$ cat src/rtl/baud_rate_generator_programmable.sv
// Programmable square-wave baud generator: a restoring divider derives the half-period
// from clock/baud settings, and a phase counter drives ClockOut with phase strobes and burst mode.
module baud_rate_generator_programmable #(
  parameter int CF_WIDTH  = 30,
  parameter int BR_WIDTH  = 20,
  parameter int CNT_WIDTH = 16
) (
  input  logic                 clock,
  input  logic                 Reset,
  input  logic                 Load,
  input  logic [BR_WIDTH-1:0]  BaudRate,
  input  logic [CF_WIDTH-1:0]  ClockFrequency,
  input  logic                 Enable,
  input  logic                 Burst,
  input  logic [CNT_WIDTH-1:0] BurstCount,
  output logic                 ClockOut,
  output logic                 RiseStrobe,
  output logic                 FallStrobe,
  output logic                 MidHighStrobe,
  output logic                 MidLowStrobe,
  output logic                 Ready,
  output logic                 Busy,
  output logic                 Done,
  output logic                 ConfigError
);

  localparam int DW  = BR_WIDTH + 1;
  localparam int BCW = $clog2(CF_WIDTH + 1);
  localparam logic [BCW-1:0] LAST_BIT = BCW'(CF_WIDTH - 1);

  typedef enum logic [1:0] {S_IDLE, S_RUN, S_HOLD} state_t;

  // Divider state
  logic                 r_ready;
  logic [BCW-1:0]       r_bcnt;
  logic [DW-1:0]        r_rem;
  logic [DW-1:0]        r_div;
  logic [CF_WIDTH-1:0]  r_quo;
  logic [CF_WIDTH-1:0]  r_half_period;
  logic                 r_config_error;

  logic [DW:0]          w_rem_sh;
  logic                 w_ge;
  logic [DW-1:0]        w_rem_sub;
  logic [CF_WIDTH-1:0]  w_quo_next;

  // Generator state
  state_t               r_state;
  state_t               w_state_next;
  logic [CF_WIDTH-1:0]  r_cnt;
  logic                 r_clk_out;
  logic                 r_burst;
  logic [CNT_WIDTH-1:0] r_left;
  logic                 r_rise;
  logic                 r_fall;
  logic                 r_done;

  logic                 w_start;
  logic                 w_zero_burst;
  logic                 w_terminal;
  logic                 w_last_fall;
  logic                 w_mid;

  // The low DW bits of the difference are exact whenever w_ge holds.
  assign w_rem_sh   = {r_rem, r_quo[CF_WIDTH-1]};
  assign w_ge       = (w_rem_sh >= {1'b0, r_div});
  assign w_rem_sub  = w_rem_sh[DW-1:0] - r_div;
  assign w_quo_next = {r_quo[CF_WIDTH-2:0], w_ge};

  always_ff @(posedge clock or negedge Reset) begin
    if (!Reset) begin
      r_ready        <= 1'b1;
      r_bcnt         <= '0;
      r_rem          <= '0;
      r_div          <= '0;
      r_quo          <= '0;
      r_half_period  <= '0;
      r_config_error <= 1'b0;
    end else if (r_ready) begin
      if (Load) begin
        r_ready <= 1'b0;
        r_bcnt  <= '0;
        r_rem   <= '0;
        r_div   <= {BaudRate, 1'b0};
        r_quo   <= ClockFrequency;
      end
    end else begin
      r_rem  <= w_ge ? w_rem_sub : w_rem_sh[DW-1:0];
      r_quo  <= w_quo_next;
      r_bcnt <= r_bcnt + BCW'(1);
      if (r_bcnt == LAST_BIT) begin
        r_ready <= 1'b1;
        if ((r_div == '0) || (w_quo_next == '0)) begin
          r_config_error <= 1'b1;
        end else begin
          r_half_period  <= w_quo_next;
          r_config_error <= 1'b0;
        end
      end
    end
  end

  assign w_start      = Enable && (r_half_period != '0);
  assign w_zero_burst = Burst && (BurstCount == '0);
  // >= rather than == so a shrinking reload ends the phase immediately
  assign w_terminal   = (r_cnt >= (r_half_period - CF_WIDTH'(1)));
  assign w_last_fall  = w_terminal && r_clk_out && r_burst && (r_left == CNT_WIDTH'(1));
  assign w_mid        = (r_cnt == (r_half_period >> 1));

  always_ff @(posedge clock or negedge Reset) begin
    if (!Reset) begin
      r_state <= S_IDLE;
    end else begin
      r_state <= w_state_next;
    end
  end

  always_comb begin
    w_state_next = r_state;
    case (r_state)
      S_IDLE: begin
        if (w_start) begin
          w_state_next = w_zero_burst ? S_HOLD : S_RUN;
        end
      end
      S_RUN: begin
        if (!Enable) begin
          w_state_next = S_IDLE;
        end else if (w_last_fall) begin
          w_state_next = S_HOLD;
        end
      end
      S_HOLD: begin
        if (!Enable) begin
          w_state_next = S_IDLE;
        end
      end
      default: w_state_next = S_IDLE;
    endcase
  end

  always_ff @(posedge clock or negedge Reset) begin
    if (!Reset) begin
      r_cnt     <= '0;
      r_clk_out <= 1'b0;
      r_burst   <= 1'b0;
      r_left    <= '0;
      r_rise    <= 1'b0;
      r_fall    <= 1'b0;
      r_done    <= 1'b0;
    end else begin
      r_rise <= 1'b0;
      r_fall <= 1'b0;
      r_done <= 1'b0;
      case (r_state)
        S_IDLE: begin
          if (w_start) begin
            r_burst   <= Burst;
            r_left    <= BurstCount;
            r_cnt     <= '0;
            r_clk_out <= 1'b0;
            r_done    <= w_zero_burst;
          end
        end
        S_RUN: begin
          if (!Enable) begin
            r_cnt     <= '0;
            r_clk_out <= 1'b0;
          end else if (w_terminal) begin
            r_cnt     <= '0;
            r_clk_out <= ~r_clk_out;
            if (r_clk_out) begin
              r_fall <= 1'b1;
              if (r_burst) begin
                r_left <= r_left - CNT_WIDTH'(1);
                r_done <= (r_left == CNT_WIDTH'(1));
              end
            end else begin
              r_rise <= 1'b1;
            end
          end else begin
            r_cnt <= r_cnt + CF_WIDTH'(1);
          end
        end
        default: begin
          r_cnt     <= '0;
          r_clk_out <= 1'b0;
        end
      endcase
    end
  end

  always_comb begin
    Busy          = (r_state == S_RUN);
    ClockOut      = r_clk_out;
    RiseStrobe    = r_rise;
    FallStrobe    = r_fall;
    MidHighStrobe = Busy && r_clk_out && w_mid;
    MidLowStrobe  = Busy && !r_clk_out && w_mid;
    Ready         = r_ready;
    Done          = r_done;
    ConfigError   = r_config_error;
  end

endmodule

$ cat config.mk
export PLATFORM = asap7
export DESIGN_NAME = baud_rate_generator_programmable
export DESIGN_NICKNAME = d
export VERILOG_FILES = /design/src/rtl/baud_rate_generator_programmable.sv
export SDC_FILE = /design/constraint.sdc
export NUM_CORES = 1
export LEC_CHECK = 0
export ABC_AREA = 1
export BUFFER_PORTS_ARGS = -buffer_cell BUFx3_ASAP7_75t_R
export CORE_MARGIN = 2.5
export CORE_UTILIZATION = 45
export CORNER = BC
export CTS_CLUSTER_DIAMETER = 15
export DETAILED_ROUTE_END_ITERATION = 10
export SLEW_MARGIN = 10
export SYNTH_ARGS = -nofsm -noshare
export SYNTH_HDL_FRONTEND = slang
export SYNTH_SLANG_ARGS = --single-unit
export TNS_END_PERCENT = 30
$ cat constraint.sdc
# times in ps, capacitances in fF
create_clock -name clock -period 535 [get_ports clock]
set_clock_uncertainty 20 [all_clocks]
set_input_delay 160.5 -clock clock [delete_from_list [all_inputs] [get_ports clock]]
set_output_delay 160.5 -clock clock [all_outputs]
set_load 1 [all_outputs]
==> reports/metrics.yaml, run 1 <==
wirelength_mm: 3.815
switching_share_pct: 45.71
synthCells: 1408
core_area_um2: 392.7
arrival_ps: 292
placed_cells: 1742
drive_gt1_share_pct: 17.81
drtPass1Iterations: 4
grt_pass1_wl_mm: 6.037
gp_routability_congestion: 0.6049
clockPowerShare_pct: 11.6
worstSetupEndpointType: "output pin"
cts_resized: 0
preCtsSetupSlack_ps: 103.7
synth_seq_cells: 161
most-common-layout-cells: "INVx1, NOR2x1, NAND2x1"
fin_tns_setup_ps: 0
finalCritPeriodShare_pct: 88.32
slew_violations: 0
stdcell_count: 1774
grt_usage_pct: 7.487
synth_xor_area_share_pct: 6.504
synth_area_per_cell_um2: 0.1278
p_leak_nw: 101.7
power_density_mw_per_mm2: 17240
rsz0062_at_grt: "no"
clock_path_buffers: 2
worst-path-buf-inv: 1
n_antenna_cell: 0
synth_top_area_share_pct: 33.91
critPathMaxFanout: 9
clock_sinks: 161
grt_max_degree: 74
p_comb_share_pct: 60.8
first_global_vias: 11290
yosysUniqueCellTypes: 40
internal-power_mw: 1.867
cts_tree: "built"
post-dp-hpwl_mm: 3.024
start_util_pct: 45.83
seq_area_um2: 61.03
multi_input_area_um2: 104.5
synth_area_leaders: "DFFASRHQNx1, NOR2x1, NAND2x1"
crit_family: "simple AND/OR/NAND/NOR gates"
crit_required_ps: 355
synth_comb_area_leader: "simple AND/OR/NAND/NOR gates"
whs_ps: 20.55
area_delta_synth_final_pct: 10.85
cts_root_buffer: "BUFx4"
die_h_um: 25
synth_area_um2: 180.0
vias_per_cell: 6.980
grt_overflow_total: 0
placed_area_um2: 194.5
ys.flop_type: "DFFASRHQNx1"
worst_pin_slew_ps: 217.8
period_needed_ps: 472.5
row_count: 73
synthSimpleGateAreaFrac_pct: 27.78
nFillCells: 2116
worst_path_max_delay_cell: "DFFASRHQNx1"
die_x_um: 25
relSlewSlack_pct: 31.94
avgRoutedWirePerCell_um: 2.151
clock_latency_ps: 69
fin_nets: 1687
postCtsHoldBufs: 0
path_clk_slew_ps: 15
async_flop_share_pct: 100.0
finalHoldViolations: 0
boundaryPins: 80
crit_type: "flop to output pin"
min_path_type: "flop to flop"
dieArea_um2: 625.0
vias: 12380
synth_seq_area_share_pct: 33.91
synth-adder-area-share_pct: 0.3321
yosysTopAreaCell: "DFFASRHQNx1"
synth-compound-area-share_pct: 23.41
start_kind: "flop"
drtIter0Drc: 171
stdcell_area_um2: 199.5
portBuffers: 79
switchingPower_mw: 1.572
crit_chain: "XOR2x2 > OR4x1 > OR5x1 > NOR2x1 > AND3x1 > BUFx3"
total_power_mw: 3.439
cp_slowest_stage_delay_ps: 79
htreeDepth: 4
finish.utilization_pct: 50.80
max_cap_violations: 0
synth-warning-count: 1
numCtsBuffers: 17
max-vdd-ir-drop_uv: 4946
status: "complete, no violations"
ant_nets: 0
setup_viol: 0
drc: 0
fmax_mhz: 2116
setup_slack_ps: 62.48
p_seq_share_pct: 27.6
final_common_cell: "INVx1"
cts_setup_buffers: 0
## worst register-to-register path: stages (launching register included)
cell and delay, ps:
DFFASRHQNx1 61, NAND2x2 24, NOR2x2 26, NAND2x1 28, NOR2x2 30, INVx1 22
OAI21x1 10, AOI21x1 19, NOR2x1 14, NAND2x1 11, NOR2x1 13, NAND2x1 13
AOI21x1 8, NAND2x1 15, INVx2 11, NOR2x1 14, AOI21x1 26, BUFx6f 31
AOI211x1 30
## power by group through the flow
stage	combinational, mW	clock (mW)	sequential, mW
2_1_floorplan	2.00	0	0.864
3_3_place_gp	2.08	0	0.958
3_5_place_dp	2.09	0	0.961
4_1_cts	2.10	0.405	0.951
5_1_grt	2.20	0.420	0.967
6_report	2.09	0.399	0.950
## cells by family after synthesis
logic type	Yosys count
and+or+nand+nor	519
AOI/OAI and AO/OA	372
buffers and inverters	278
DFF	161
xor gates and xnor gates	73
other	1
adders and majority gates	4
## per-layer routing
| layer | global-route usage, % | up-vias | routed length, µm |
|---|---|---|---|
| M5 | 1.781 | 0 | 98 |
| M6 | 0 | 0 | 0 |
| M2 | 18.61 | 7009 | 1686 |
| M3 | 13.91 | 463 | 1745 |
| M7 | 0 | - | 0 |
| M4 | 2.359 | 56 | 284 |
| M1 | - | 4855 | - |
## cell usage after synthesis (5+ instances only)
| cell type | instances |
|---|---|
| DFFASRHQNx1 | 161 |
| BUFx3 | 12 |
| INVx1 | 211 |
| NOR3x1 | 18 |
| AO21x1 | 110 |
| BUFx2 | 49 |
| NAND2x1 | 168 |
| AND4x1 | 19 |
| AND2x2 | 44 |
| OR4x1 | 7 |
| AO22x1 | 45 |
| XOR2x2 | 56 |
| XNOR2x2 | 17 |
| AOI211x1 | 7 |
| AND5x1 | 12 |
| OAI22x1 | 22 |
| NAND2x2 | 7 |
| AOI22x1 | 7 |
| NOR2x1 | 171 |
| OAI21x1 | 97 |
| NAND3x1 | 22 |
| OA21x2 | 21 |
| AND3x1 | 41 |
| NOR2x2 | 5 |
| AOI21x1 | 52 |
## state kept, by name, summed over array words and instances, names as in the netlist
| register | flops |
|---|---|
| r_state | 2 |
| r_half_period | 30 |
| r_div | 20 |
| r_rem | 21 |
| RiseStrobe | 1 |
| Done | 1 |
| ClockOut | 1 |
| r_cnt | 30 |
| FallStrobe | 1 |
| r_burst | 1 |
| Ready | 1 |
| r_quo | 30 |
| ConfigError | 1 |
| r_left | 16 |
| r_bcnt | 5 |
## worst paths after layout
| path | start | end | slack [ps] | cells after the start |
|---|---|---|---|---|
| worst min register to register | ConfigError | ConfigError | 21 | 1 |
| min in group asynchronous | Reset | r_cnt[6] | 97 | 1 |
| worst max register to register | r_half_period[1] | r_cnt[1] | 94 | 18 |
| max in group asynchronous | Reset | r_rem[12] | 292 | 2 |
| worst min-delay path | ConfigError | ConfigError | 21 | 1 |
| worst max-delay path | r_half_period[21] | MidLowStrobe | 62 | 6 |
## area by class of cell
cell class | count | share of cell area (%)
timing repair buffer | 93 | 4.165
multi-input combinational | 968 | 52.39
tap | 146 | 2.134
clock buffer | 18 | 1.776
sequential | 161 | 30.59
inverter | 213 | 4.684
tie | 161 | 3.529
clock inverter | 14 | 0.7380
(Power assumes the default switching activity.)
==> run 2: changes to the inputs <==
--- a/config.mk
+++ b/config.mk
@@ -8,10 +8,11 @@
 export ABC_AREA = 1
 export BUFFER_PORTS_ARGS = -buffer_cell BUFx3_ASAP7_75t_R
 export CORE_MARGIN = 2.5
-export CORE_UTILIZATION = 45
+export CORE_UTILIZATION = 40
 export CORNER = BC
 export CTS_CLUSTER_DIAMETER = 15
 export DETAILED_ROUTE_END_ITERATION = 10
+export GPL_TIMING_DRIVEN = 0
 export SLEW_MARGIN = 10
 export SYNTH_ARGS = -nofsm -noshare
 export SYNTH_HDL_FRONTEND = slang
==> reports/metrics.yaml, run 2 (synthesis results as in run 1) <==
internal-power_mw: 1.949
clockPowerShare_pct: 12.5
min_path_type: "flop to flop"
fin_nets: 1740
timing.rr.end: "r_left[13]"
htreeDepth: 4
drive_gt1_share_pct: 20.29
ant_nets: 0
die_x_um: 26.21
p_comb_share_pct: 62.6
fin_tns_setup_ps: 0
portBuffers: 79
final_common_cell: "INVx1"
placed_area_um2: 199.1
path_clk_slew_ps: 14
numCtsBuffers: 17
max_cap_violations: 0
stdcell_area_um2: 205.3
switchingPower_mw: 1.599
area_delta_synth_final_pct: 14.08
grt_usage_pct: 7.043
wirelength_mm: 3.934
crit_required_ps: 355
reg2reg_slack_ps: 99
start_util_pct: 40.90
multi_input_area_um2: 104.5
r2r_cells: 20
row_count: 77
avgRoutedWirePerCell_um: 2.144
fmax_mhz: 2126
status: "complete, no violations"
postCtsHoldBufs: 0
first_global_vias: 11600
post-dp-hpwl_mm: 3.149
cts_resized: 0
max-vdd-ir-drop_uv: 5193
hold_end: "ConfigError"
critPathMaxFanout: 4
setup_viol: 0
start_kind: "flop"
r2r-start: "r_half_period[1]"
placed_cells: 1803
whs_ps: 22.64
p_seq_share_pct: 24.9
grt_pass1_wl_mm: 6.137
nFillCells: 2391
grt_overflow_total: 0
seq_area_um2: 61.03
worst_pin_slew_ps: 138.1
switching_share_pct: 45.07
worstSetupEndpointType: "output pin"
die_h_um: 26.21
vias_per_cell: 6.895
clock_latency_ps: 70
drtIter0Drc: 251
finalHoldViolations: 0
cts_setup_buffers: 0
rsz0062_at_grt: "no"
cts_root_buffer: "BUFx4"
relSlewSlack_pct: 56.83
finalCritPeriodShare_pct: 87.93
n_antenna_cell: 0
dieArea_um2: 687.1
drtPass1Iterations: 4
gp_routability_congestion: 0.5782
slew_violations: 0
cts_tree: "built"
hold_depth: 1
crit_type: "flop to output pin"
period_needed_ps: 470.4
reg_top3: "r_cnt: 30 flops, r_half_period: 30 flops, r_quo: 30 flops"
clock_sinks: 161
preCtsSetupSlack_ps: 103.9
grt_max_degree: 65
arrival_ps: 290
setup_slack_ps: 64.56
stdcell_count: 1835
vias: 12650
most-common-layout-cells: "INVx1, NOR2x1, NAND2x1"
p_leak_nw: 106.6
boundaryPins: 80
min_from: "ConfigError"
finish.utilization_pct: 46.66
power_density_mw_per_mm2: 17280
total_power_mw: 3.548
clock_path_buffers: 2
drc: 0
core_area_um2: 440.1
==> run 2: cell count changes in the layout (fill, tap and decap cells not counted), sizes merged <==
cell | previous run | this run
BUF | 111 | 168
CKINVDC | 1 | 4
INV | 226 | 219
==> run 2: cell type report <==
type	instances	area share, %
multi-input cells	968	50.87
flip-flops and latches	161	29.72
inverters	213	4.551
repair buffers	81	3.685
tie cells	161	3.429
plain buffers	65	2.499
well taps	154	2.187
clock buffers	22	2.151
clock inverters	10	0.9088
==> run 2: worst max path at each step <==
stage	startpoint	end	slack, ps	depth (start not counted)
floorplan	r_half_period[1]	r_left[7]	148	16
global placement	r_half_period[1]	r_left[13]	108	18
detailed placement	r_half_period[1]	r_left[10]	104	18
CTS	r_cnt[0]	MidHighStrobe	64	7
global route	r_cnt[0]	MidHighStrobe	56	7
finish	r_cnt[0]	MidHighStrobe	65	7
==> run 2: power groups by stage <==
stage	Combinational, mW	Clock, mW	Sequential (mW)
after global placement	2.20	0	0.897
final	2.22	0.443	0.885
after CTS	2.22	0.453	0.886
after floorplan	2.00	0	0.864
after global routing	2.32	0.468	0.900
after detailed placement	2.22	0	0.895
==> run 2: metal layers <==
layer / track usage (%) / up-vias / wire, µm
M7: 0 / - / 0
M6: 0 / 0 / 0
M5: 2.035 / 0 / 106
M4: 2.129 / 76 / 275
M3: 13.67 / 520 / 1876
M2: 16.58 / 7096 / 1676
M1: - / 4961 / -
==> run 2: worst max-delay path: stages, from the launching register on <==
cell	delay, ps
DFFASRHQNx1	60
INVx1	29
AO22x1	27
OR4x1	26
OR4x1	28
NOR2x1	15
AND3x1	20
BUFx3	13
==> run 3: changes to the inputs <==
--- a/config.mk
+++ b/config.mk
@@ -5,7 +5,6 @@
 export SDC_FILE = /design/constraint.sdc
 export NUM_CORES = 1
 export LEC_CHECK = 0
-export ABC_AREA = 1
 export BUFFER_PORTS_ARGS = -buffer_cell BUFx3_ASAP7_75t_R
 export CORE_MARGIN = 2.5
 export CORE_UTILIZATION = 40
==> reports/metrics.yaml, run 3 <==
status: "complete, no violations"
yosysTopAreaCell: "DFFASRHQNx1"
switchingPower_mw: 1.313
finalCritPeriodShare_pct: 88.92
fmax_mhz: 2102
drive_gt1_share_pct: 32.84
cts_setup_buffers: 0
nFillCells: 2246
arrival_ps: 295
p_seq_share_pct: 28.0
setup_viol: 0
power_density_mw_per_mm2: 16980
p_comb_share_pct: 59.6
p_leak_nw: 105.6
post-dp-hpwl_mm: 3.048
synth_seq_cells: 161
start_kind: "flop"
drtPass1Iterations: 4
area_delta_synth_final_pct: 14.59
clock_path_buffers: 2
drc: 0
ys.flop_type: "DFFASRHQNx1"
synth_area_um2: 169.0
cts_resized: 0
dieArea_um2: 652.9
grt.m2_usage_pct: 17.50
internal-power_mw: 1.974
grt_overflow_total: 0
first_global_vias: 11050
clock_sinks: 161
async_flop_share_pct: 100.0
cts_root_buffer: "BUFx4"
synth_common_cells: "DFFASRHQNx1, INVx1, NAND2x1"
yosysUniqueCellTypes: 46
gp_routability_congestion: 0.5699
clockPowerShare_pct: 12.4
whs_ps: 19.74
yosysMostFrequentCell: "DFFASRHQNx1"
worstSetupEndpointType: "output pin"
core_area_um2: 414.4
grt_pass1_wl_mm: 6.064
synth_area_per_cell_um2: 0.1388
max_cap_violations: 0
most-common-layout-cells: "DFFASRHQNx1, TIEHIx1, INVx1"
path_clk_slew_ps: 15
synth_area_leaders: "DFFASRHQNx1, XNOR2x2, AOI21x1"
fin_tns_setup_ps: 0
grt_max_degree: 60
crit_required_ps: 355
vias: 12590
critPathMaxFanout: 8
grt_usage_pct: 7.317
portBuffers: 78
crit_type: "flop to output pin"
grt.m3_usage_pct: 13.93
fin_nets: 1549
row_count: 75
synth_seq_area_share_pct: 36.12
relSlewSlack_pct: 53.03
worst_pin_slew_ps: 150.3
htreeDepth: 4
rsz0062_at_grt: "no"
boundaryPins: 80
max-vdd-ir-drop_uv: 4327
synthCells: 1217
drtIter0Drc: 392
clock_latency_ps: 67
wirelength_mm: 3.951
die_x_um: 25.55
n_antenna_cell: 0
min_path_type: "flop to flop"
slew_violations: 0
start_util_pct: 40.77
die_h_um: 25.55
vias_per_cell: 7.683
period_needed_ps: 475.7
use_m4_pct: 2.215
synth_top_area_share_pct: 36.12
cts_tree: "built"
reg_top3: "r_cnt: 30 flops, r_half_period: 30 flops, r_quo: 30 flops"
finalHoldViolations: 0
switching_share_pct: 39.95
synth-warning-count: 1
grt_busiest_layer: "M2"
ant_nets: 0
numCtsBuffers: 17
postCtsHoldBufs: 0
avgRoutedWirePerCell_um: 2.411
-- run 3: cell types whose count changed in the layout (fill, tap and decap cells not counted), moves of 27 or more --
cell / delta
NOR2x1: -153
INVx1: -93
NAND2x1: -81
OAI21x1: -62
XNOR2x2: +51
OA211x2: +49
AO21x1: -43
OR3x1: +37
XOR2x2: -33
AND2x2: +29
AOI21x1: +27
-- run 3: final cells by class --
type	count	area [µm²]	share of cell area, %
Clock buffer	22	3.995	2.063
Tie cell	161	7.042	3.637
Buffer	75	5.759	2.974
Sequential cell	161	61.03	31.52
Inverter	118	5.161	2.666
Tap cell	150	4.374	2.259
Clock inverter	9	1.487	0.7681
Timing Repair Buffer	81	7.800	4.029
Multi-Input combinational cell	862	96.97	50.08
-- run 3: path summary, 6_finish.rpt --
| check | slack (ps) | start | cells after the start | endpoint |
|---|---|---|---|---|
| max | 59 | r_cnt[23] | 8 | MidHighStrobe |
| min | 20 | ConfigError | 1 | ConfigError |
| max reg2reg | 66 | r_half_period[9] | 13 | r_left[12] |
| min reg2reg | 20 | ConfigError | 1 | ConfigError |
| max in group asynchronous | 265 | Reset | 4 | Ready |
| min in group asynchronous | 92 | Reset | 2 | r_cnt[23] |
-- run 3: critical path, cell delays in order, from the launching register on --
cell         delay [ps]
DFFASRHQNx1          40
BUFx2                24
XOR2x2               24
OR4x1                26
OR5x1                27
OR4x1                27
OR4x1                34
NOR2x1               10
BUFx3                14
-- run 3: metrics by stage --
| stage | cell area, µm² | worst slack [ps] | std cells | total power [mW] | utilization (%) |
|---|---|---|---|---|---|
| 6_report | 193.6 | 59.26 | 1639 | 3.287 | 46.72 |
| 2_1_floorplan | 176.0 | 105.0 | 1377 | 2.644 | - |
| 3_5_place_dp | 188.1 | 70.09 | 1608 | 2.881 | 45.40 |
| 4_1_cts | 193.6 | 54.01 | 1639 | 3.291 | 46.72 |
| 3_3_place_gp | 187.2 | 71.90 | 1605 | 2.868 | 45.16 |
| 5_1_grt | 193.6 | 43.68 | 1639 | 3.408 | 46.72 |
-- run 3: power groups by stage --
stage / combinational (mW) / clock [mW] / sequential [mW]
after global placement: 1.94 / 0 / 0.932
after CTS: 1.95 / 0.416 / 0.920
after detailed placement: 1.95 / 0 / 0.930
final: 1.96 / 0.408 / 0.921
after global routing: 2.04 / 0.432 / 0.938
after floorplan: 1.76 / 0 / 0.886
-- run 3: cells by family after synthesis --
kind of cell,synth area share (%)
buf+inv,6.463
fa+ha+maj,1.208
simple gates,21.99
flops,36.12
other cells,0.02589
compound gates,25.55
xor+xnor,8.638
-- run 3: routing by layer --
layer / up-vias / wire length (µm)
M5: 0 / 100
M4: 56 / 304
M7: - / 0
M2: 7285 / 1662
M1: 4713 / -
M6: 0 / 0
M3: 539 / 1884
